The PDK used here is ASAP7 with modified .lib files: the timing, capacitance and power values were changed, while the .lef, .gds and wire RC files are unchanged. All results below are for the modified .lib, and differ from what the original PDK gives.

===== config.mk =====
export PLATFORM = asap7
export DESIGN_NAME = kv_cache_miss_ctrl
export DESIGN_NICKNAME = d
export VERILOG_FILES = /design/src/rtl/kv_cache_pkg.sv /design/src/rtl/kv_onehot_pick.sv /design/src/rtl/kv_cache_miss_ctrl.sv
export SDC_FILE = /design/constraint.sdc
export NUM_CORES = 1
export LEC_CHECK = 0
export BUFFER_PORTS_ARGS = -buffer_cell BUFx2_ASAP7_75t_R
export CORE_ASPECT_RATIO = 0.5
export CORE_MARGIN = 1
export CORE_UTILIZATION = 30
export CORNER = TC
export DETAILED_ROUTE_END_ITERATION = 8
export PLACE_DENSITY = 0.61
export RECOVER_POWER = 100
export SLEW_MARGIN = 20
export SYNTH_ARGS = -nofsm -noshare
export SYNTH_HDL_FRONTEND = slang
export SYNTH_SLANG_ARGS = --single-unit
export TC_NLDM_LIB_FILES = /design/modified/asap7sc7p5t_AO_RVT_TT_nldm_211120.lib /design/modified/asap7sc7p5t_INVBUF_RVT_TT_nldm_220122.lib /design/modified/asap7sc7p5t_OA_RVT_TT_nldm_211120.lib /design/modified/asap7sc7p5t_SIMPLE_RVT_TT_nldm_211120.lib /design/modified/asap7sc7p5t_SEQ_RVT_TT_nldm_220123.lib

===== constraint.sdc =====
# times in ps, capacitances in fF
create_clock -name i_clk -period 355 [get_ports i_clk]
set_input_delay 17.75 -clock i_clk [delete_from_list [all_inputs] [get_ports i_clk]]
set_output_delay 17.75 -clock i_clk [all_outputs]
set_load 5 [all_outputs]

===== src/rtl/kv_cache_pkg.sv =====
// Shared types and width helpers for the set-associative cache miss controller.
package kv_cache_pkg;

    typedef enum logic [2:0] {
        StIdle,
        StLookup,
        StWbReq,
        StWbData,
        StFillReq,
        StFillData,
        StResp
    } state_e;

    // A beat is one 32-bit word.
    localparam int unsigned WordBytes = 4;
    localparam int unsigned WordOffW  = 2;

    function automatic int unsigned index_w(int unsigned line_num, int unsigned way_num);
        return $clog2(line_num / way_num);
    endfunction

    function automatic int unsigned off_w(int unsigned line_beats);
        return $clog2(line_beats) + WordOffW;
    endfunction

    function automatic int unsigned tag_w(int unsigned addr_width, int unsigned line_num,
                                          int unsigned way_num, int unsigned line_beats);
        return addr_width - index_w(line_num, way_num) - off_w(line_beats);
    endfunction

endpackage


===== src/rtl/kv_onehot_pick.sv =====
// Lowest-set-bit one-hot select; an all-zero input selects the MSB way.
module kv_onehot_pick #(
    parameter int unsigned N = 4
) (
    input  logic [N-1:0] vec_i,
    output logic [N-1:0] onehot_o
);

    logic [N-1:0] lowest;

    // Two's-complement trick isolates the lowest set bit.
    assign lowest   = vec_i & (~vec_i + 1'b1);
    assign onehot_o = (|vec_i) ? lowest : {1'b1, {(N-1){1'b0}}};

endmodule


===== src/rtl/kv_cache_miss_ctrl.sv =====
// Sequencing FSM for one set-associative cache: hit/LRU update, victim writeback, refill.
module kv_cache_miss_ctrl
    import kv_cache_pkg::*;
#(
    parameter int unsigned WAY_NUM    = 4,
    parameter int unsigned LINE_NUM   = 64,
    parameter int unsigned ADDR_WIDTH = 32,
    parameter int unsigned LINE_BEATS = 4,
    localparam int unsigned INDEX_W   = index_w(LINE_NUM, WAY_NUM),
    localparam int unsigned BEAT_W    = $clog2(LINE_BEATS),
    localparam int unsigned OFF_W     = off_w(LINE_BEATS),
    localparam int unsigned TAG_W     = tag_w(ADDR_WIDTH, LINE_NUM, WAY_NUM, LINE_BEATS)
) (
    input  logic                  i_clk,
    input  logic                  i_rstn,
    input  logic                  i_req_valid,
    output logic                  o_req_ready,
    input  logic [ADDR_WIDTH-1:0] i_req_addr,
    output logic                  o_resp_valid,
    output logic                  o_resp_hit,
    input  logic [WAY_NUM-1:0]    i_tag_hitway,
    input  logic [WAY_NUM-1:0]    i_victim_dirty,
    input  logic [TAG_W-1:0]      i_victim_tag,
    output logic [INDEX_W-1:0]    o_lru_index,
    output logic [WAY_NUM-1:0]    o_lru_hitway,
    output logic                  o_lru_update,
    input  logic [WAY_NUM-1:0]    i_lru_killmask,
    output logic                  o_mem_req_valid,
    input  logic                  i_mem_req_ready,
    output logic                  o_mem_req_we,
    output logic [ADDR_WIDTH-1:0] o_mem_req_addr,
    input  logic                  i_mem_beat,
    output logic                  o_fill_we,
    output logic [WAY_NUM-1:0]    o_fill_way,
    output logic [BEAT_W-1:0]     o_fill_beat
);

    localparam int unsigned LINE_W = ADDR_WIDTH - OFF_W;
    localparam logic [BEAT_W-1:0] LastBeat = BEAT_W'(LINE_BEATS - 1);

    state_e              state_q, state_d;
    logic [LINE_W-1:0]   line_q, line_d;
    logic [WAY_NUM-1:0]  victim_q, victim_d;
    logic [BEAT_W-1:0]   beat_q, beat_d;
    logic                resp_hit_q, resp_hit_d;

    logic [WAY_NUM-1:0]  hit_pick;
    logic [WAY_NUM-1:0]  victim_pick;
    logic [INDEX_W-1:0]  index;
    logic [TAG_W-1:0]    req_tag;
    logic                unused_addr_bits;

    // Only the line address is kept; the byte offset within the line is irrelevant here.
    assign unused_addr_bits = ^i_req_addr[OFF_W-1:0];

    assign index       = line_q[INDEX_W-1:0];
    assign req_tag     = line_q[LINE_W-1:INDEX_W];
    assign o_lru_index = index;
    assign o_fill_beat = beat_q;

    kv_onehot_pick #(.N(WAY_NUM)) u_hit_pick (
        .vec_i    (i_tag_hitway),
        .onehot_o (hit_pick)
    );

    kv_onehot_pick #(.N(WAY_NUM)) u_victim_pick (
        .vec_i    (i_lru_killmask),
        .onehot_o (victim_pick)
    );

    // State and request-context registers.
    always_ff @(posedge i_clk or negedge i_rstn) begin
        if (!i_rstn) begin
            state_q    <= StIdle;
            line_q     <= '0;
            victim_q   <= '0;
            beat_q     <= '0;
            resp_hit_q <= 1'b0;
        end else begin
            state_q    <= state_d;
            line_q     <= line_d;
            victim_q   <= victim_d;
            beat_q     <= beat_d;
            resp_hit_q <= resp_hit_d;
        end
    end

    // Next-state and output decode.
    always_comb begin
        state_d         = state_q;
        line_d          = line_q;
        victim_d        = victim_q;
        beat_d          = beat_q;
        resp_hit_d      = resp_hit_q;
        o_req_ready     = 1'b0;
        o_resp_valid    = 1'b0;
        o_resp_hit      = 1'b0;
        o_lru_update    = 1'b0;
        o_lru_hitway    = '0;
        o_mem_req_valid = 1'b0;
        o_mem_req_we    = 1'b0;
        o_mem_req_addr  = '0;
        o_fill_we       = 1'b0;
        o_fill_way      = '0;

        unique case (state_q)
            StIdle: begin
                o_req_ready = 1'b1;
                if (i_req_valid) begin
                    line_d  = i_req_addr[ADDR_WIDTH-1:OFF_W];
                    state_d = StLookup;
                end
            end
            StLookup: begin
                if (|i_tag_hitway) begin
                    o_lru_update = 1'b1;
                    o_lru_hitway = hit_pick;
                    resp_hit_d   = 1'b1;
                    state_d      = StResp;
                end else begin
                    victim_d   = victim_pick;
                    resp_hit_d = 1'b0;
                    state_d    = (|(victim_pick & i_victim_dirty)) ? StWbReq : StFillReq;
                end
            end
            StWbReq: begin
                o_mem_req_valid = 1'b1;
                o_mem_req_we    = 1'b1;
                o_mem_req_addr  = {i_victim_tag, index, {OFF_W{1'b0}}};
                o_fill_way      = victim_q;
                if (i_mem_req_ready) state_d = StWbData;
            end
            StWbData: begin
                o_fill_way = victim_q;
                if (i_mem_beat) begin
                    if (beat_q == LastBeat) begin
                        beat_d  = '0;
                        state_d = StFillReq;
                    end else begin
                        beat_d = beat_q + 1'b1;
                    end
                end
            end
            StFillReq: begin
                o_mem_req_valid = 1'b1;
                o_mem_req_addr  = {req_tag, index, {OFF_W{1'b0}}};
                o_fill_way      = victim_q;
                if (i_mem_req_ready) state_d = StFillData;
            end
            StFillData: begin
                o_fill_way = victim_q;
                if (i_mem_beat) begin
                    o_fill_we = 1'b1;
                    if (beat_q == LastBeat) begin
                        beat_d       = '0;
                        o_lru_update = 1'b1;
                        o_lru_hitway = victim_q;
                        resp_hit_d   = 1'b0;
                        state_d      = StResp;
                    end else begin
                        beat_d = beat_q + 1'b1;
                    end
                end
            end
            StResp: begin
                o_resp_valid = 1'b1;
                o_resp_hit   = resp_hit_q;
                state_d      = StIdle;
            end
            default: state_d = StIdle;
        endcase
    end

endmodule


===== asap7_excerpts/config.mk =====
# From asap7/config.mk (excerpt)
# A value set with ?= is a default, which the design's own settings replace.
export DONT_USE_CELLS          = *x1p*_ASAP7* *xp*_ASAP7*
export DONT_USE_CELLS          += SDF* ICG*
export MIN_ROUTING_LAYER       ?= M2
export MIN_CLK_ROUTING_LAYER   ?= M4
export MAX_ROUTING_LAYER       ?= M7

===== asap7_excerpts/tech.lef =====
# From asap7/lef/asap7_tech_1x_201209.lef (excerpt)
LAYER M1
  TYPE ROUTING ;
  DIRECTION VERTICAL ;
  PITCH 0.036 ;
  WIDTH 0.018 ;
END M1
LAYER M2
  TYPE ROUTING ;
  DIRECTION HORIZONTAL ;
  WIDTH 0.018 ;
  PITCH 0.045 0.036 ;
END M2
LAYER M3
  TYPE ROUTING ;
  DIRECTION VERTICAL ;
  PITCH 0.036 ;
  WIDTH 0.018 ;
END M3
LAYER M4
  TYPE ROUTING ;
  DIRECTION HORIZONTAL ;
  PITCH 0.048 ;
  WIDTH 0.024 ;
END M4
LAYER M5
  TYPE ROUTING ;
  DIRECTION VERTICAL ;
  PITCH 0.048 ;
  WIDTH 0.024 ;
END M5
LAYER M6
  TYPE ROUTING ;
  DIRECTION HORIZONTAL ;
  PITCH 0.064 ;
  WIDTH 0.032 ;
END M6
LAYER M7
  TYPE ROUTING ;
  DIRECTION VERTICAL ;
  PITCH 0.064 ;
  WIDTH 0.032 ;
  TYPE ROUTING ;
  DIRECTION VERTICAL ;
END M7
# From asap7/lef/asap7sc7p5t_28_R_1x_220121a.lef (excerpt)
SITE asap7sc7p5t
  CLASS CORE ;
  SIZE 0.054 BY 0.270 ;
END asap7sc7p5t

===== asap7_excerpts/setRC.tcl =====
# From asap7/setRC.tcl (excerpt)
# Resistance in kohm and capacitance in fF, per um of wire. Final timing uses extracted values instead.
set_layer_rc -layer M2 -resistance 4.62311E-02 -capacitance 1.84542E-01
set_layer_rc -layer M3 -resistance 3.63251E-02 -capacitance 1.53955E-01
set_layer_rc -layer M4 -resistance 2.03083E-02 -capacitance 1.89434E-01
set_layer_rc -layer M5 -resistance 1.93005E-02 -capacitance 1.71593E-01
set_layer_rc -layer M6 -resistance 1.18619E-02 -capacitance 1.76146E-01
set_layer_rc -layer M7 -resistance 1.25311E-02 -capacitance 1.47030E-01
set_wire_rc -signal -resistance 3.23151E-02 -capacitance 1.73323E-01
set_wire_rc -clock -resistance 5.13971E-02 -capacitance 1.44549E-01

===== asap7_excerpts/modified/cells.lib =====
/* modified .lib: these are not the original PDK's values */
/* An excerpt, not the whole library; the values are the modified ones that the flow read. It holds,
   for a selection of cell families, the type with the most instances after synthesis of run 1. It
   also covers part of the worst setup path after synthesis of run 1. Delay tables are given for
   some arcs of that path, cut to the rows and columns near its slews and loads. Of an arc's
   conditions, only those that set its delay on the path are kept. The other tables are samples, cut
   to their first index points. Units and nominal conditions, the same in each file, are given once.
   Other cells, attributes and tables are omitted. */
/* /design/modified/asap7sc7p5t_AO_RVT_TT_nldm_211120.lib (modified) */
library (asap7sc7p5t_AO_RVT_TT_nldm_211120) {
  delay_model : table_lookup;
  capacitive_load_unit (1,ff);
  leakage_power_unit : "1pW";
  time_unit : "1ps";
  voltage_unit : "1V";
  nom_voltage : 0.7;
  lu_table_template (delay_template_7x7_x1) {
    variable_1 : input_net_transition;
    variable_2 : total_output_net_capacitance;
  }
  power_lut_template (power_template_7x7_x1) {
    variable_1 : input_transition_time;
    variable_2 : total_output_net_capacitance;
  }
  cell (AO21x1_ASAP7_75t_R) {
    area : 0.08748;
    leakage_power () {
      value : 100.706;
    }
    pin (Y) {
      direction : output;
      function : "(A1 * A2) + (B)";
      timing () {
        related_pin : "A1";
        timing_sense : positive_unate;
        timing_type : combinational;
        cell_rise (delay_template_7x7_x1) {
          index_1 ("5, 10");
          index_2 ("0.72, 1.44, 2.88");
          values ( \
            "15.6505, 18.7223, 24.3041", \
            "16.6904, 19.7607, 25.3374" \
          );
        }
      }
      internal_power () {
        related_pin : "B";
        when : "(!A1 * !A2)";
        rise_power (power_template_7x7_x1) {
          index_1 ("5, 10");
          index_2 ("0.72, 1.44, 2.88");
          values ( \
            "0.0515467, 0.0536143, 0.055307", \
            "0.0494251, 0.0513759, 0.0531308" \
          );
        }
      }
    }
    pin (A1) {
      direction : input;
      capacitance : 0.650549;
      rise_capacitance : 0.650549;
      fall_capacitance : 0.64055;
    }
    pin (A2) {
      direction : input;
      capacitance : 0.666923;
      rise_capacitance : 0.666923;
      fall_capacitance : 0.666444;
    }
    pin (B) {
      direction : input;
      capacitance : 0.667762;
      rise_capacitance : 0.660477;
      fall_capacitance : 0.667762;
    }
  }
}
/* /design/modified/asap7sc7p5t_INVBUF_RVT_TT_nldm_220122.lib (modified) */
library (asap7sc7p5t_INVBUF_RVT_TT_nldm_211120) {
  lu_table_template (delay_template_7x7_x1) {
    variable_1 : input_net_transition;
    variable_2 : total_output_net_capacitance;
  }
  cell (BUFx2_ASAP7_75t_R) {
    area : 0.0729;
    leakage_power () {
      value : 133.697;
    }
    pin (Y) {
      direction : output;
      function : "A";
      timing () {
        related_pin : "A";
        timing_sense : positive_unate;
        timing_type : combinational;
        cell_rise (delay_template_7x7_x1) {
          index_1 ("5, 10");
          index_2 ("1.44, 2.88");
          values ( \
            "16.1108, 19.265", \
            "17.8019, 20.8899" \
          );
        }
      }
    }
    pin (A) {
      direction : input;
      capacitance : 0.566336;
      rise_capacitance : 0.566336;
      fall_capacitance : 0.566284;
    }
  }
  cell (INVx1_ASAP7_75t_R) {
    area : 0.04374;
    leakage_power () {
      value : 26.091;
    }
    pin (Y) {
      direction : output;
      function : "!A";
      timing () {
        related_pin : "A";
        timing_sense : negative_unate;
        timing_type : combinational;
        cell_rise (delay_template_7x7_x1) {
          index_1 ("80, 160, 320");
          index_2 ("1.44, 2.88, 5.76");
          values ( \
            "27.2796, 37.5785, 52.69", \
            "37.1556, 51.4692, 72.5277", \
            "50.4813, 70.0912, 99.7664" \
          );
        }
      }
    }
    pin (A) {
      direction : input;
      capacitance : 0.836903;
      rise_capacitance : 0.836903;
      fall_capacitance : 0.836523;
    }
  }
}
/* /design/modified/asap7sc7p5t_OA_RVT_TT_nldm_211120.lib (modified) */
library (asap7sc7p5t_OA_RVT_TT_nldm_211120) {
  lu_table_template (delay_template_7x7_x1) {
    variable_1 : input_net_transition;
    variable_2 : total_output_net_capacitance;
  }
  cell (OA21x2_ASAP7_75t_R) {
    area : 0.10206;
    leakage_power () {
      value : 190.27;
    }
    pin (Y) {
      direction : output;
      function : "(A1 * B) + (A2 * B)";
    }
    pin (A1) {
      direction : input;
      capacitance : 0.782104;
      rise_capacitance : 0.771474;
      fall_capacitance : 0.782104;
    }
    pin (A2) {
      direction : input;
      capacitance : 0.824696;
      rise_capacitance : 0.823333;
      fall_capacitance : 0.824696;
    }
    pin (B) {
      direction : input;
      capacitance : 0.807442;
      rise_capacitance : 0.807442;
      fall_capacitance : 0.796807;
    }
  }
  cell (OAI21x1_ASAP7_75t_R) {
    area : 0.11664;
    pin (Y) {
      direction : output;
      function : "(!A1 * !A2) + (!B)";
      timing () {
        related_pin : "B";
        timing_sense : negative_unate;
        timing_type : combinational;
        when : "(!A1 * A2)";
        cell_rise (delay_template_7x7_x1) {
          index_1 ("10, 20, 40");
          index_2 ("0.72, 1.44, 2.88");
          values ( \
            "9.88329, 11.993, 15.7836", \
            "13.0785, 15.9595, 20.6548", \
            "17.3975, 21.5019, 27.9689" \
          );
        }
      }
    }
    pin (A1) {
      direction : input;
      capacitance : 1.56848;
      rise_capacitance : 1.56848;
      fall_capacitance : 1.54684;
    }
    pin (A2) {
      direction : input;
      capacitance : 1.34302;
      rise_capacitance : 1.34302;
      fall_capacitance : 1.34292;
    }
    pin (B) {
      direction : input;
      capacitance : 1.76347;
      rise_capacitance : 1.76046;
      fall_capacitance : 1.76347;
    }
  }
}
/* /design/modified/asap7sc7p5t_SIMPLE_RVT_TT_nldm_211120.lib (modified) */
library (asap7sc7p5t_SIMPLE_RVT_TT_nldm_211120) {
  lu_table_template (delay_template_7x7_x1) {
    variable_1 : input_net_transition;
    variable_2 : total_output_net_capacitance;
  }
  power_lut_template (power_template_7x7_x1) {
    variable_1 : input_transition_time;
    variable_2 : total_output_net_capacitance;
  }
  cell (AND3x1_ASAP7_75t_R) {
    area : 0.08748;
    leakage_power () {
      value : 53.4028;
    }
    pin (Y) {
      direction : output;
      function : "(A * B * C)";
      timing () {
        related_pin : "B";
        timing_sense : positive_unate;
        timing_type : combinational;
        cell_rise (delay_template_7x7_x1) {
          index_1 ("20, 40, 80");
          index_2 ("1.44, 2.88, 5.76");
          values ( \
            "33.0876, 40.1754, 53.1715", \
            "37.511, 44.7069, 57.781", \
            "43.9602, 51.2911, 64.5621" \
          );
        }
      }
    }
    pin (A) {
      direction : input;
      capacitance : 0.62514;
      rise_capacitance : 0.624448;
      fall_capacitance : 0.62514;
    }
    pin (B) {
      direction : input;
      capacitance : 0.586196;
      rise_capacitance : 0.586196;
      fall_capacitance : 0.573567;
    }
    pin (C) {
      direction : input;
      capacitance : 0.585427;
      rise_capacitance : 0.585427;
      fall_capacitance : 0.571634;
    }
  }
  cell (NAND2x1_ASAP7_75t_R) {
    area : 0.08748;
    leakage_power () {
      value : 85.7614;
    }
    pin (Y) {
      direction : output;
      function : "(!A) + (!B)";
      timing () {
        related_pin : "A";
        timing_sense : negative_unate;
        timing_type : combinational;
        cell_rise (delay_template_7x7_x1) {
          index_1 ("5, 10, 20");
          index_2 ("0.72, 1.44, 2.88");
          values ( \
            "9.85825, 12.6742, 18.1667", \
            "11.4879, 14.3963, 19.8704", \
            "14.9632, 17.8168, 23.3587" \
          );
        }
      }
    }
    pin (A) {
      direction : input;
      capacitance : 1.01989;
      rise_capacitance : 1.01989;
      fall_capacitance : 0.98259;
    }
    pin (B) {
      direction : input;
      capacitance : 1.02004;
      rise_capacitance : 1.01851;
      fall_capacitance : 1.02004;
    }
  }
  cell (NOR2x1_ASAP7_75t_R) {
    area : 0.08748;
    leakage_power () {
      value : 69.7534;
    }
    pin (Y) {
      direction : output;
      function : "(!A * !B)";
      timing () {
        related_pin : "A";
        timing_sense : negative_unate;
        timing_type : combinational;
        cell_rise (delay_template_7x7_x1) {
          index_1 ("5, 10, 20");
          index_2 ("0.72, 1.44, 2.88");
          values ( \
            "11.7751, 15.3347, 22.3472", \
            "13.6828, 17.2705, 24.3194", \
            "16.7116, 20.7038, 27.7905" \
          );
        }
      }
      internal_power () {
        related_pin : "B";
        rise_power (power_template_7x7_x1) {
          index_1 ("5, 10");
          index_2 ("0.72, 1.44");
          values ( \
            "0.116321, 0.118601", \
            "0.112633, 0.116141" \
          );
        }
      }
    }
    pin (A) {
      direction : input;
      capacitance : 1.35184;
      rise_capacitance : 1.30105;
      fall_capacitance : 1.35184;
    }
    pin (B) {
      direction : input;
      capacitance : 1.37319;
      rise_capacitance : 1.37319;
      fall_capacitance : 1.36986;
    }
  }
  cell (OR4x1_ASAP7_75t_R) {
    area : 0.10206;
    leakage_power () {
      value : 45.3017;
    }
    pin (Y) {
      direction : output;
      function : "(A) + (B) + (C) + (D)";
    }
    pin (A) {
      direction : input;
      capacitance : 0.685601;
      rise_capacitance : 0.685601;
      fall_capacitance : 0.681373;
    }
    pin (B) {
      direction : input;
      capacitance : 0.634633;
      rise_capacitance : 0.622235;
      fall_capacitance : 0.634633;
    }
    pin (C) {
      direction : input;
      capacitance : 0.629944;
      rise_capacitance : 0.617583;
      fall_capacitance : 0.629944;
    }
    pin (D) {
      direction : input;
      capacitance : 0.652317;
      rise_capacitance : 0.638011;
      fall_capacitance : 0.652317;
    }
  }
  cell (OR5x1_ASAP7_75t_R) {
    area : 0.11664;
    pin (Y) {
      direction : output;
      function : "(A) + (B) + (C) + (D) + (E)";
      timing () {
        related_pin : "D";
        timing_sense : positive_unate;
        timing_type : combinational;
        cell_fall (delay_template_7x7_x1) {
          index_1 ("20, 40, 80");
          index_2 ("0.72, 1.44, 2.88");
          values ( \
            "58.3731, 63.8946, 72.7748", \
            "62.7032, 68.2408, 77.095", \
            "69.3625, 75.0437, 84.1031" \
          );
        }
      }
    }
    pin (A) {
      direction : input;
      capacitance : 0.59416;
      rise_capacitance : 0.59416;
      fall_capacitance : 0.592592;
    }
    pin (B) {
      direction : input;
      capacitance : 0.540117;
      rise_capacitance : 0.526879;
      fall_capacitance : 0.540117;
    }
    pin (C) {
      direction : input;
      capacitance : 0.538207;
      rise_capacitance : 0.52459;
      fall_capacitance : 0.538207;
    }
    pin (D) {
      direction : input;
      capacitance : 0.538931;
      rise_capacitance : 0.525597;
      fall_capacitance : 0.538931;
    }
    pin (E) {
      direction : input;
      capacitance : 0.581836;
      rise_capacitance : 0.567535;
      fall_capacitance : 0.581836;
    }
  }
  cell (TIEHIx1_ASAP7_75t_R) {
    area : 0.04374;
    leakage_power () {
      value : 0.63132;
    }
    pin (H) {
      direction : output;
      function : "1";
    }
  }
  cell (XNOR2x1_ASAP7_75t_R) {
    area : 0.17496;
    leakage_power () {
      value : 202.143;
    }
    pin (Y) {
      direction : output;
      function : "(A * B) + (!A * !B)";
      timing () {
        related_pin : "A";
        timing_sense : positive_unate;
        timing_type : combinational;
        when : "B";
        cell_rise (delay_template_7x7_x1) {
          index_1 ("5, 10, 20");
          index_2 ("0.72, 1.44");
          values ( \
            "28.5905, 31.8135", \
            "30.7197, 33.801", \
            "35.3629, 38.4288" \
          );
        }
      }
    }
    pin (A) {
      direction : input;
      capacitance : 1.45878;
      rise_capacitance : 1.42691;
      fall_capacitance : 1.45878;
    }
    pin (B) {
      direction : input;
      capacitance : 1.4557;
      rise_capacitance : 1.44522;
      fall_capacitance : 1.4557;
    }
  }
}
/* /design/modified/asap7sc7p5t_SEQ_RVT_TT_nldm_220123.lib (modified) */
library (asap7sc7p5t_SEQ_RVT_TT_nldm_220123) {
  lu_table_template (delay_template_7x7) {
    variable_1 : input_net_transition;
    variable_2 : total_output_net_capacitance;
  }
  power_lut_template (passive_power_template_7x1) {
    variable_1 : input_transition_time;
  }
  cell (DFFASRHQNx1_ASAP7_75t_R) {
    area : 0.37908;
    leakage_power () {
      value : 233.73;
    }
    pin (QN) {
      direction : output;
      function : "IQN";
      timing () {
        related_pin : "CLK";
        timing_sense : non_unate;
        timing_type : rising_edge;
        cell_fall (delay_template_7x7) {
          index_1 ("5, 10, 20");
          index_2 ("1.44, 2.88, 5.76");
          values ( \
            "103.477, 119.645, 143.549", \
            "106.547, 122.723, 146.627", \
            "112.526, 128.705, 152.613" \
          );
        }
      }
    }
    pin (CLK) {
      direction : input;
      capacitance : 0.472157;
      rise_capacitance : 0.472157;
      fall_capacitance : 0.470318;
      internal_power () {
        when : "(!D * !RESETN * !SETN * !QN)";
        rise_power (passive_power_template_7x1) {
          index_1 ("5, 10, 20");
          values ( \
            "0.154868, 0.153183, 0.150352" \
          );
        }
      }
    }
    pin (D) {
      direction : input;
      capacitance : 0.572913;
      rise_capacitance : 0.572913;
      fall_capacitance : 0.56993;
    }
    pin (RESETN) {
      direction : input;
      capacitance : 0.754586;
      rise_capacitance : 0.754586;
      fall_capacitance : 0.75207;
    }
    pin (SETN) {
      direction : input;
      capacitance : 1.10104;
      rise_capacitance : 1.09878;
      fall_capacitance : 1.10104;
    }
    ff (IQN,IQNN) {
      clear : "!SETN";
      clocked_on : "CLK";
      next_state : "!D";
      preset : "!RESETN";
    }
  }
}

# results with the modified .lib
* Word level (Yosys, flattened, before mapping)
Cells that the tools add are included.
** Word-level totals
- Register bits after elaboration :: 38
- Input port bits :: 73
- Output and inout bits :: 53
- Logic and storage cells :: 73
** Cells by class
- Add/sub/neg operators :: 3
- Equal/unequal tests :: 14
- Multiplexer cells :: 32
- Bitwise gates (word level) :: 6
- Reductions and logical operators :: 13
** Operators with widths (number)
- 32-bit one-hot mux with 2 select lines :: 1
- 3-bit two-way mux :: 9
- 4-bit two-way mux :: 5
- 3-bit one-hot mux with 6 select lines :: 1
- 4-bit OR reduction :: 4
- 2-bit != test, second input constant :: 7
- 4-bit bitwise AND :: 3
- 1-bit two-way mux :: 12
- 3-bit == test, second input constant :: 3
- 4-bit by 1-bit adder with 4-bit output, second input constant :: 2
- 4-bit inverter :: 2
- 4-bit one-hot mux with 2 select lines :: 1
- 7-bit AND reduction :: 1
- 3-bit by 2-bit == test with 1-bit output, second input constant :: 2
- 2-bit AND reduction :: 3
- 1-bit one-hot mux with 2 select lines :: 2
- 2-bit OR reduction :: 2
- 3-bit by 1-bit == test with 1-bit output, second input constant :: 1
- 3-bit logical NOT :: 1
- 3-bit AND reduction :: 1
- 2-bit by 1-bit adder with 2-bit output, second input constant :: 1
- 2-bit == test, second input constant :: 1
- 2-bit two-way mux :: 1
- 2-bit nonzero test :: 1
- 1-bit inverter :: 1

* Longest topological paths before layout
Gate-level depths: netlist of run 1.
- Word-level depth :: 9
- Mapped depth :: 7

* Hierarchy
From an unflattened synthesis of run 1, not the netlist that was laid out.
** Second synthesis, totals
- Cells, all modules :: 257
- Area, all modules :: 32.965 µm²
** By module, submodules not included
- kv_cache_miss_ctrl :: times used 1, cells each 243, area each 32.003 µm², seq. area each 14.405 µm²
- kv_onehot_pick :: times used 2, cells each 7, area each 0.481 µm², seq. area each 0.000 µm²

* Worst setup path before layout of run 1
No wires, ideal clock.
- Path kind :: reg-to-reg
- Start :: register state_q[0]
- End :: register victim_q[3]
- Data arrival time :: 328.5 ps
- Data required time :: 313.2 ps
- Path slack :: -15.4 ps
- Cell stages (with the launch flop) :: 6
- Path through :: DFFASRHQNx1 > INVx1 > AND3x1 > INVx1 > OR5x1 > OAI21x1
** On the way
- Longest elaborated chain between the ends :: 2
** RTL lines
- start: declaration :: line kv_cache_miss_ctrl.sv:41 : state_e state_q, state_d;
- start signal: assignment :: line kv_cache_miss_ctrl.sv:74 : state_q <= StIdle;
- start signal: assignment :: line kv_cache_miss_ctrl.sv:80 : state_q <= state_d;
- 3-bit by 1-bit == test with 1-bit output :: line kv_cache_miss_ctrl.sv:106 : unique case (state_q)
- 2-bit AND reduction (no line)
- end signal: assignment :: line kv_cache_miss_ctrl.sv:82 : victim_q <= victim_d;
- end: declaration :: line kv_cache_miss_ctrl.sv:43 : logic [WAY_NUM-1:0] victim_q, victim_d;
Every way passes these cells.
A chain may end at the register's enable or synchronous reset.

* Final worst setup path of run 1
- Start :: register state_q[1]
- End :: output port o_mem_req_addr[5]
** On the way
- Longest elaborated chain between the ends :: 2
** RTL lines
- 3-bit == test / 3-bit by 2-bit == test with 1-bit output (equally long branches) :: line kv_cache_miss_ctrl.sv:106
- 32-bit one-hot mux with 2 select lines (*) :: line kv_cache_miss_ctrl.sv:106
- end: declaration :: line kv_cache_miss_ctrl.sv:31 : output logic [ADDR_WIDTH-1:0] o_mem_req_addr,
Mark *: on every way between the ends. The rest lies on a longest branch, timed or not.

* Cells and area after synthesis of run 1, for the excerpt's cell types
** Cells by type
- INVx1 :: number 49, total area 2.143 µm²
- NOR2x1 :: number 39, total area 3.412 µm²
- DFFASRHQNx1 :: number 38, total area 14.405 µm²
- AO21x1 :: number 35, total area 3.062 µm²
- BUFx2 :: number 16, total area 1.166 µm²
- AND3x1 :: number 10, total area 0.875 µm²
- OA21x2 :: number 4, total area 0.408 µm²
- OR4x1 :: number 4, total area 0.408 µm²
- OAI21x1 :: number 3, total area 0.350 µm²
- XNOR2x1 :: number 2, total area 0.350 µm²
- NAND2x1 :: number 2, total area 0.175 µm²
- OR5x1 :: number 1, total area 0.117 µm²
- TIEHIx1 :: number 1, total area 0.044 µm²
- types not in the excerpt (13) :: number 45, total area 5.526 µm²
- total :: number 249, total area 32.440 µm²

* Slew, load and delay along the worst setup path after synthesis of run 1
No wires, ideal clock.
** Launch
- Path kind :: reg-to-reg
- Clock arrival at the launching flip-flop :: 0.0 ps
** Arc by arc
- DFFASRHQNx1 :: timing arc CLK -> QN, edge in and out rise -> fall, input slew 0.0 ps, fanout 7, load 4.89 fF, cell delay 133.2 ps, output arrival 133.2 ps
- INVx1 :: timing arc A -> Y, edge in and out fall -> rise, input slew 90.6 ps, fanout 5, load 3.11 fF, cell delay 40.7 ps, output arrival 173.9 ps
- AND3x1 :: timing arc B -> Y, edge in and out rise -> rise, input slew 47.5 ps, fanout 7, load 4.26 fF, cell delay 52.3 ps, output arrival 226.2 ps
- INVx1 :: timing arc A -> Y, edge in and out rise -> fall, input slew 47.3 ps, fanout 2, load 2.05 fF, cell delay 21.3 ps, output arrival 247.5 ps
- OR5x1 :: timing arc D -> Y, edge in and out fall -> fall, input slew 23.8 ps, fanout 1, load 1.76 fF, cell delay 66.7 ps, output arrival 314.2 ps
- OAI21x1 :: timing arc B -> Y, edge in and out fall -> rise, input slew 29.2 ps, fanout 1, load 0.57 fF, cell delay 14.4 ps, output arrival 328.5 ps
** At the end point
- Data arrival time :: 328.5 ps
- Data required time :: 313.2 ps
- Path slack :: -15.4 ps

# results with the modified .lib
==> impl_metrics.env, run 1 <==
export IMPL_relSlewSlack=0.4580
export IMPL_cts_root_buf="BUFx4"
export IMPL_insertion_delay_ps=53
export IMPL_p_leak_nw=34.84
export IMPL_whs_ps=5.568
export IMPL_grtUsageTotal=0.06699
export IMPL_drv_cap=0
export IMPL_seqPwrFrac=0.233
export IMPL_pwr_share_comb=0.688
export IMPL_core_area_um2=102.7
export IMPL_ys_warnings_count=1
export IMPL_overflow=0
export IMPL_diodes=0
export IMPL_drive_gt1_frac=0.5020
export IMPL_area_growth_pct=62.65
export IMPL_cp_start_kind="flop"
export IMPL_synth_comb_area_leader="compound AO/OA/AOI/OAI gates"
export IMPL_hpwlAfterDp_um=596.1
export IMPL_timing_fmax_mhz=2821
export IMPL_grt_max_degree=39
export IMPL_hold_path_class="in -> reg"
export IMPL_synth_avg_cell_area_um2=0.1303
export IMPL_run_status="complete, no violations"
export IMPL_wirelength_um=846
export IMPL_synth_compound_area_share=0.2382
export IMPL_yosys_area_share_simple=0.1793
export IMPL_ys_types=26
export IMPL_synth_cell_area_um2=32.44
export IMPL_slew_violations=0
export IMPL_m4RoutedLength_um=73
export IMPL_ctsHtreeMaxLevel=2
export IMPL_worstMarginPinSlew_ps=173.4
export IMPL_die_x_um=16.71
export IMPL_drt_first_iter_violations=49
export IMPL_postSynthCellCount=249
export IMPL_final_common_cell="BUFx2"
export IMPL_cts_tree="done"
export IMPL_synth_xor_area_frac=0.01573
export IMPL_numClockSinks=38
export IMPL_start_util=0.3158
export IMPL_place_ws_ps=22.91
export IMPL_seq_area_frac_synth=0.4440
export IMPL_final_util=0.5136
export IMPL_synth_fa_ha_area_frac=0
export IMPL_final_hold_violation_count=0
export IMPL_setup_viol=0
export IMPL_gp_congestion=0.5360
export IMPL_drtAntennaViolNets=0
export IMPL_powerDensity_mw_per_mm2=15480
export IMPL_cts_buffer_depth=2
export IMPL_num_rows=26
export IMPL_route_layer_m2_wl_um=293
export IMPL_p_clk_frac=0.079
export IMPL_layout_nets=580
export IMPL_setup_ws_ps=0.5094
export IMPL_grt_pass1_vias=3237
export IMPL_net_switching_power_mw=0.4760
export IMPL_drt_pass1_iter_count=3
export IMPL_finClkSkew_ps=2.964
export IMPL_die_area_um2=156.3
export IMPL_critPathKind="reg -> out"
export IMPL_ys_ff_latch=38
export IMPL_fillers=572
export IMPL_critPathArrivalTime_ps=337
export IMPL_worstPathRequired_ps=337
export IMPL_wire_per_inst_um=1.511
export IMPL_worst_ir_drop_vdd_uv=3170
export IMPL_critPathCaptureType="primary output"
export IMPL_mostFrequentLayoutCells="BUFx2, INVx1, NOR2x1"
export IMPL_io_buffers=116
export IMPL_cts_made_buffers=5
export IMPL_drc=0
export IMPL_period_needed_ps=354.5
export IMPL_io_pins=126
export IMPL_clk_pin_slew_ps=23
export IMPL_vias=3156
export IMPL_viasPerCell=5.636
export IMPL_swShare=0.5826
export IMPL_floorplan_die_height_um=9.353
export IMPL_grt_pass1_wl_mm=1.372
export IMPL_rsz0062_at_grt="yes"
export IMPL_internal_power_mw=0.3410
export IMPL_worst_path_max_fanout=5
export IMPL_dr_wl_m3_um=404
export IMPL_period_share=0.9986
==> worst paths after layout <==
check,depth (start not counted),end,slack [ps],start
worst max-delay path,6,o_mem_req_addr[5],0.5,state_q[1]
worst min-delay path,4,victim_q[2],6,i_lru_killmask[2]
worst max register to register,8,line_q[13],5,state_q[2]
worst min register to register,1,resp_hit_q,106,resp_hit_q
max in group asynchronous,5,line_q[14],288,i_rstn
min in group asynchronous,5,victim_q[2],9,i_rstn
==> critical path: stages, from the launching register on <==
cell and delay, ps:
DFFASRHQNx1 116, BUFx3 30, XNOR2x1 33, BUFx3 23
OR2x6 37, NOR2x1 17, BUFx3 27
==> sequential cells by signal, summed over array words and instances (netlist names) <==
name and flops:
resp_hit_q 1, o_fill_beat 2, line_q 28, victim_q 4, state_q 3
==> metrics by stage <==
stage	instance area [µm²]	cells	setup TNS, ps	power, mW
floorplan	34.31	289	0	0.5552
global placement	43.35	444	0	0.6537
detailed placement	43.35	444	0	0.6553
CTS	52.36	557	0	0.8111
global route	52.77	560	-45.68	0.8560
finish	52.77	560	0	0.8171
==> synth_stat cells <==
master,instances,share of area
OR4x1,4,0.013
AND4x1,1,0.0031
NAND2x1,2,0.0054
AND3x4,1,0.0063
TIELOx1,1,0.0013
XNOR2x2,1,0.0049
AO22x1,24,0.097
BUFx3,2,0.0054
OA21x2,4,0.013
BUFx2,16,0.036
OAI21x1,3,0.011
AO32x1,4,0.014
BUFx4f,1,0.0036
NOR2x1,39,0.11
OAI22x1,2,0.0090
AO21x1,35,0.094
OR5x1,1,0.0036
TIEHIx1,1,0.0013
XNOR2x1,2,0.011
DFFASRHQNx1,38,0.44
BUFx6f,2,0.0090
AND3x1,10,0.027
INVx1,49,0.066
OR2x2,1,0.0027
AND2x2,3,0.0081
OR3x1,2,0.0054
==> power groups by stage <==
stage | logic [mW] | clock network (mW) | registers [mW]
floorplan | 0.364 | 0 | 0.191
global placement | 0.459 | 0 | 0.195
detailed placement | 0.460 | 0 | 0.195
CTS | 0.552 | 0.0686 | 0.191
global route | 0.590 | 0.0712 | 0.195
finish | 0.562 | 0.0649 | 0.190
==> per-layer routing <==
metal  vias to the layer above  part of all wire  GRT usage
M1                        1277                 -          -
M4                          87             0.086    0.02699
M2                        1611              0.35     0.1275
M6                           0                 0          0
M3                         181              0.48     0.1361
M5                           0             0.089    0.03741
M7                           -                 0          0
==> final cells by class <==
class                           count  area, µm²  share of cell area
Timing Repair Buffer              232      17.67              0.3349
Clock inverter                      3     0.2041            0.003868
Tie cell                           42      1.837             0.03482
Inverter                           49      2.172             0.04117
Sequential cell                    38      14.41              0.2730
Clock buffer                        5     0.5103            0.009671
Tap cell                           52      1.516             0.02874
Multi-Input combinational cell    139      14.45              0.2738
==> what timing repair did <==
| action | in CTS | in global routing |
|---|---|---|
| pin swaps | 1 | 4 |
| hold buffers | 93 | 0 |
| endpoints found under the setup margin | 35 | 33 |
| gates cloned | 1 | 0 |
| setup buffers | 11 | 3 |
| endpoints found under the hold margin | 73 | 0 |
| gates resized for setup | 13 | 13 |
==> logic make-up after synthesis <==
kind of cell,after synthesis
xor gates and xnor gates,3
AOI/OAI and AO/OA,72
DFF,38
other,2
and+or+nand+nor,64
buffers and inverters,70
(Power assumes the default switching activity.)
==> run 2: changes to the inputs <==
--- a/config.mk
+++ b/config.mk
@@ -11,7 +11,7 @@
 export CORE_UTILIZATION = 30
 export CORNER = TC
 export DETAILED_ROUTE_END_ITERATION = 8
-export PLACE_DENSITY = 0.61
+export PLACE_DENSITY = 0.59
 export RECOVER_POWER = 100
 export SLEW_MARGIN = 20
 export SYNTH_ARGS = -nofsm -noshare
==> constraint.sdc (replaced) <==
# times in ps, capacitances in fF
create_clock -name i_clk -period 410 [get_ports i_clk]
set_input_delay 20.5 -clock i_clk [delete_from_list [all_inputs] [get_ports i_clk]]
set_output_delay 20.5 -clock i_clk [all_outputs]
set_load 5 [all_outputs]
# results with the modified .lib
==> run 2 against run 1 <==
Routed wire length fell by 7.7%. Design area fell by 7.5%. Worst setup slack improved by 19 ps. Largest power group unchanged. Critical endpoint is now o_mem_req_addr[7]. Core utilization fell by 3.9 points.
==> impl_metrics.env, run 2 (synthesis results as in run 1) <==
export IMPL_run_status="complete, no violations"
export IMPL_start_util=0.3158
export IMPL_seqCellArea_um2=14.41
export IMPL_route_layer_m2_wl_um=277
export IMPL_critPathKind="reg -> out"
export IMPL_m4RoutedLength_um=74
export IMPL_diodes=0
export IMPL_drt_pass1_iter_count=4
export IMPL_internal_power_mw=0.2510
export IMPL_wire_per_inst_um=1.505
export IMPL_critPathArrivalTime_ps=370
export IMPL_mostFrequentLayoutCells="BUFx2, INVx1, NOR2x1"
export IMPL_largest_reg_flops=28
export IMPL_p_clk_frac=0.102
export IMPL_worst_path_max_fanout=11
export IMPL_grtUsagem3=0.1213
export IMPL_cts_tree="done"
export IMPL_top_regs="line_q: 28 flops, victim_q: 4 flops, state_q: 3 flops"
export IMPL_place_area_um2=43.23
export IMPL_cts_buffer_depth=2
export IMPL_setup_viol=0
export IMPL_die_x_um=16.71
export IMPL_overflow=0
export IMPL_clk_pin_slew_ps=22
export IMPL_rr_endpoint="line_q[23]"
export IMPL_die_area_um2=156.3
export IMPL_vias=2957
export IMPL_dr_wl_m3_um=351
export IMPL_grtUsagem2=0.1225
export IMPL_io_buffers=116
export IMPL_wirelength_um=781
export IMPL_layout_nets=539
export IMPL_io_pins=126
export IMPL_cts_resized=0
export IMPL_numClockSinks=38
export IMPL_ff2ff_setup_slack_ps=26
export IMPL_drive_gt1_frac=0.4475
export IMPL_period_needed_ps=390.1
export IMPL_net_switching_power_mw=0.3776
export IMPL_final_hold_violation_count=0
export IMPL_ctsHoldBuffers=63
export IMPL_fillers=601
export IMPL_grt_pass1_wl_mm=1.301
export IMPL_grtUsageTotal=0.06337
export IMPL_insertion_delay_ps=52
export IMPL_cts_made_buffers=5
export IMPL_gp_congestion=0.5281
export IMPL_top_register="line_q"
export IMPL_final_common_cell="BUFx2"
export IMPL_viasPerCell=5.697
export IMPL_multi_input_area_um2=13.95
export IMPL_grt_busiest_layer="M2"
export IMPL_worst_ir_drop_vdd_uv=2415
export IMPL_drtAntennaViolNets=0
export IMPL_floorplan_die_height_um=9.353
export IMPL_ctsHtreeMaxLevel=2
export IMPL_area_growth_pct=50.42
export IMPL_timing_rr_start="state_q[1]"
export IMPL_grt_max_degree=39
export IMPL_hold_path_class="in -> async"
export IMPL_drv_cap=0
export IMPL_drt_first_iter_violations=97
export IMPL_cp_start_kind="flop"
export IMPL_worstMarginPinSlew_ps=161.2
export IMPL_num_rows=26
export IMPL_powerDensity_mw_per_mm2=12880
export IMPL_seqPwrFrac=0.263
export IMPL_relSlewSlack=0.4962
export IMPL_hpwlAfterDp_um=593.2
export IMPL_timing_fmax_mhz=2564
export IMPL_setup_tns_final_ps=0
export IMPL_whs_ps=0.1239
export IMPL_period_share=0.9514
export IMPL_worstPathRequired_ps=390
export IMPL_cts_root_buf="BUFx4"
export IMPL_drc=0
export IMPL_grt_util_m4=0.02999
export IMPL_pwr_share_comb=0.635
export IMPL_p_leak_nw=30.08
export IMPL_p_total_mw=0.6287
export IMPL_final_util=0.4750
export IMPL_grt_pass1_vias=2953
export IMPL_core_area_um2=102.7
export IMPL_reg2regPathDepth=5
export IMPL_slew_violations=0
export IMPL_cts_setup_buffers=0
export IMPL_finClkSkew_ps=2.756
export IMPL_rsz0062_at_grt="no"
export IMPL_swShare=0.6006
export IMPL_critPathCaptureType="primary output"
export IMPL_final_cell_area_um2=48.80
[run 2: changes by cell type in the layout (fill, tap and decap cells not counted), moves of 2 or more]
cell    delta
AND3x1     +3
AND3x4     -3
BUFx2     -14
BUFx3     -20
BUFx6f     -5
INVx1      +2
INVx2      -3
INVx3      -2
[run 2: worst max-delay path by stage]
stage | to | slack (ps) | cells past startpoint | from
after floorplan | victim_q[3] | 40 | 5 | state_q[0]
after global placement | victim_q[3] | 67 | 5 | state_q[0]
after detailed placement | victim_q[3] | 65 | 5 | state_q[0]
after CTS | o_mem_req_addr[21] | 22 | 6 | state_q[1]
after global routing | o_mem_req_addr[5] | 4 | 6 | state_q[2]
final | o_mem_req_addr[7] | 20 | 6 | state_q[2]
[run 2: area by class of cell]
type	count	area share
tie	42	0.03765
multi-input combinational	139	0.2859
clock buffer	8	0.01972
timing repair buffer	191	0.2865
inverter	49	0.04392
sequential	38	0.2952
tap	52	0.03107
[run 2: per-layer routing]
layer	up-vias	share of wire
M3	172	0.45
M7	-	0
M2	1495	0.35
M5	0	0.099
M4	95	0.095
M6	0	0
M1	1195	-
[run 2: worst max-delay path: stages, from the launching register on]
cell and delay, ps:
DFFASRHQNx1 101, BUFx2 41, XNOR2x1 46, BUFx3 32
OR2x2 47, NOR2x1 18, BUFx2 29
[run 2: through the flow]
step | std cells | worst slack [ps]
after floorplan | 289 | 39.62
after global placement | 444 | 66.95
after detailed placement | 444 | 65.49
after CTS | 515 | 21.96
after global routing | 519 | 4.237
final | 519 | 19.92
[run 2: power by group through the flow]
stage	registers, mW	logic, mW	clock network, mW
after floorplan	0.165	0.314	0
after global placement	0.167	0.397	0
after detailed placement	0.168	0.398	0
after CTS	0.166	0.407	0.0666
after global routing	0.169	0.423	0.0701
final	0.166	0.399	0.0642
==> run 3: changes to the inputs <==
--- a/config.mk
+++ b/config.mk
@@ -16,5 +16,7 @@
 export SLEW_MARGIN = 20
 export SYNTH_ARGS = -nofsm -noshare
 export SYNTH_HDL_FRONTEND = slang
+export SYNTH_HIERARCHICAL = 1
+export SYNTH_MINIMUM_KEEP_SIZE = 0
 export SYNTH_SLANG_ARGS = --single-unit
 export TC_NLDM_LIB_FILES = /design/modified/asap7sc7p5t_AO_RVT_TT_nldm_211120.lib /design/modified/asap7sc7p5t_INVBUF_RVT_TT_nldm_220122.lib /design/modified/asap7sc7p5t_OA_RVT_TT_nldm_211120.lib /design/modified/asap7sc7p5t_SIMPLE_RVT_TT_nldm_211120.lib /design/modified/asap7sc7p5t_SEQ_RVT_TT_nldm_220123.lib
# results with the modified .lib
==> run 3 against run 2 <==
Sequential share of layout area down 0.097 points. Highest routed layer unchanged. Via count is 3.2% higher. Die area grew 1.3%. Clock skew down 0.48 ps. Sequential power barely moved. Non-clock buffer count decreased by 2. Final cell count grew 0.39%. First-iteration DRC count decreased by 35%. Combinational power is 9.5% higher. Routed wire length increased by 7.9%. Synthesized cell count rose by 3.2%. Largest cell class unchanged. The flow now finishes with violations (hold timing).
==> impl_metrics.env, run 3 <==
export IMPL_timing_fmax_mhz=2557
export IMPL_hold_path_class="in -> async"
export IMPL_synth_avg_cell_area_um2=0.1283
export IMPL_drt_pass1_iter_count=4
export IMPL_powerDensity_mw_per_mm2=13610
export IMPL_path_cells="BUFx2 -> INVx1 -> AND2x2 -> BUFx2 -> AO32x1 -> BUFx2"
export IMPL_rsz0062_at_grt="no"
export IMPL_ys_types=27
export IMPL_setup_ws_ps=18.87
export IMPL_cts_tree="done"
export IMPL_numClockSinks=38
export IMPL_crit_top_cell="BUFx2"
export IMPL_seq_area_frac_synth=0.4370
export IMPL_finClkSkew_ps=2.280
export IMPL_synth_comb_area_leader="compound AO/OA/AOI/OAI gates"
export IMPL_die_area_um2=158.3
export IMPL_relSlewSlack=0.4350
export IMPL_final_util=0.4539
export IMPL_ys_ff_latch=38
export IMPL_timing_rr_start="state_q[1]"
export IMPL_p_total_mw=0.6663
export IMPL_vias=3053
export IMPL_critical_path_top_delay_family="buffers and inverters"
export IMPL_place_ws_ps=48.09
export IMPL_critPathKind="reg -> out"
export IMPL_clk_pin_slew_ps=22
export IMPL_viasPerCell=5.860
export IMPL_critPathCaptureType="primary output"
export IMPL_cts_made_buffers=5
export IMPL_overflow=0
export IMPL_largest_reg_flops=28
export IMPL_synth_cell_area_um2=32.97
export IMPL_period_needed_ps=391.1
export IMPL_synth_compound_area_share=0.2349
export IMPL_crit_cells=6
export IMPL_setup_viol=0
export IMPL_wirelength_um=843
export IMPL_ctsHtreeMaxLevel=2
export IMPL_cts_root_buf="BUFx4"
export IMPL_diodes=0
export IMPL_rr_endpoint="line_q[3]"
export IMPL_final_hold_violation_count=6
export IMPL_postSynthCellCount=257
export IMPL_cts_buffer_depth=2
export IMPL_synth_ff_type="DFFASRHQNx1"
export IMPL_drc=0
export IMPL_async_flop_share=1.000
export IMPL_p_leak_nw=30.13
export IMPL_worstMarginPinSlew_ps=180.8
export IMPL_ys_top_cells_by_count="INVx1, DFFASRHQNx1, NOR2x1"
export IMPL_yosys_area_share_simple=0.1791
export IMPL_slew_violations=0
export IMPL_synth_fa_ha_area_frac=0
export IMPL_slowest_delay_ps=100
export IMPL_mostFrequentLayoutCells="BUFx2, INVx1, DFFASRHQNx1, TIEHIx1, NOR2x1"
export IMPL_drv_cap=0
export IMPL_period_share=0.9540
export IMPL_grt_max_degree=57
export IMPL_floorplan_die_height_um=9.412
export IMPL_top_regs="line_q: 28 flops, victim_q: 4 flops, state_q: 3 flops"
export IMPL_yosysTopAreaCell="DFFASRHQNx1"
export IMPL_insertion_delay_ps=52
export IMPL_synth_xor_area_frac=0.01548
export IMPL_drtAntennaViolNets=0
export IMPL_ys_warnings_count=34
export IMPL_critPathArrivalTime_ps=371
export IMPL_top_register="line_q"
export IMPL_final_common_cell="BUFx2"
export IMPL_grt_pass1_wl_mm=1.380
export IMPL_crit_buf_inv=4
export IMPL_worst_path_max_fanout=26
export IMPL_cp_slowest_cell="DFFASRHQNx1"
export IMPL_grtUsageTotal=0.06662
export IMPL_setup_tns_final_ps=0
export IMPL_worstPathRequired_ps=390
export IMPL_die_x_um=16.82
export IMPL_area_growth_pct=48.52
export IMPL_ff2ff_setup_slack_ps=19
export IMPL_num_rows=27
export IMPL_wire_per_inst_um=1.618
export IMPL_drive_gt1_frac=0.4604
export IMPL_hpwlAfterDp_um=626.2
export IMPL_core_area_um2=107.9
export IMPL_cp_start_kind="flop"
export IMPL_io_buffers=116
export IMPL_worst_ir_drop_vdd_uv=3033
export IMPL_synth_most_common_cell="INVx1"
export IMPL_grt_pass1_vias=3046
export IMPL_run_status="complete, but fails checks"
export IMPL_whs_ps=-3.059
export IMPL_layout_nets=539
export IMPL_reg2regPathDepth=6
export IMPL_start_util=0.3056
export IMPL_synth_top_area_frac=0.4370
export IMPL_failed_checks="hold timing"
export IMPL_gp_congestion=0.5781
export IMPL_drt_first_iter_violations=63
export IMPL_io_pins=126
export IMPL_yosys_top_cells_area="DFFASRHQNx1, NOR2x1, AO32x1, AO21x1, INVx1"
run 3: how the worst max path moves through the flow:
stage | start | end
detailed placement | state_q[1] | victim_q[0]
floorplan | state_q[1] | o_fill_beat[1]
global placement | state_q[1] | victim_q[3]
finish | state_q[2] | o_mem_req_addr[30]
global route | state_q[2] | o_mem_req_addr[30]
CTS | state_q[0] | o_lru_update
run 3: worst register-to-register path: stages, from the launching register on:
cell	delay, ps
DFFASRHQNx1	119
BUFx2	33
AND3x1	41
AND2x2	30
BUFx4	69
NOR2x1	67
AO21x1	28
run 3: repair_timing:
action / 4_1_cts / 5_1_grt
resized for setup: 0 / 2
hold endpoints to repair: 68 / 1
setup buffers: 2 / 1
hold buffers: 62 / 1
endpoints found under the setup margin: 25 / 13
run 3: layout make-up:
class                   instances  area [µm²]
flip-flops and latches         38       14.41
fillers                       659       58.90
inverters                      48       2.143
clock buffers                   7      0.8894
clock inverters                 1     0.07290
repair buffers                189       13.88
tie cells                      42       1.837
multi-input cells             142       14.16
well taps                      54       1.575
run 3: where the power goes:
| part | total (mW) | internal [mW] | switching [mW] |
|---|---|---|---|
| logic | 0.437 | 0.122 | 0.315 |
| clock network | 0.0657 | 0.0269 | 0.0389 |
| registers | 0.164 | 0.110 | 0.0540 |
| total | 0.666 | 0.259 | 0.408 |
run 3: cells by family (layout without fill, tap and decap cells):
kind of cell	Yosys count	in the layout
buffers and inverters	75	245
and+or+nand+nor	67	67
other	2	42
AOI/OAI and AO/OA	72	72
DFF	38	38
xor gates and xnor gates	3	3
run 3: metal layers:
layer / vias to the layer above / GRT usage / wire (µm) / part of all wire
M2: 1546 / 0.1425 / 320 / 0.38
M4: 98 / 0.02308 / 69 / 0.082
M7: - / 0 / 0 / 0
M3: 190 / 0.1305 / 383 / 0.45
M5: 0 / 0.02914 / 69 / 0.082
M6: 0 / 0 / 0 / 0
M1: 1219 / - / - / -
run 3: per-stage QoR:
step,instance area [µm²],std cells
2_1_floorplan,34.72,297
3_3_place_gp,43.23,447
3_5_place_dp,43.23,447
4_1_cts,48.89,519
5_1_grt,48.96,521
6_report,48.96,521
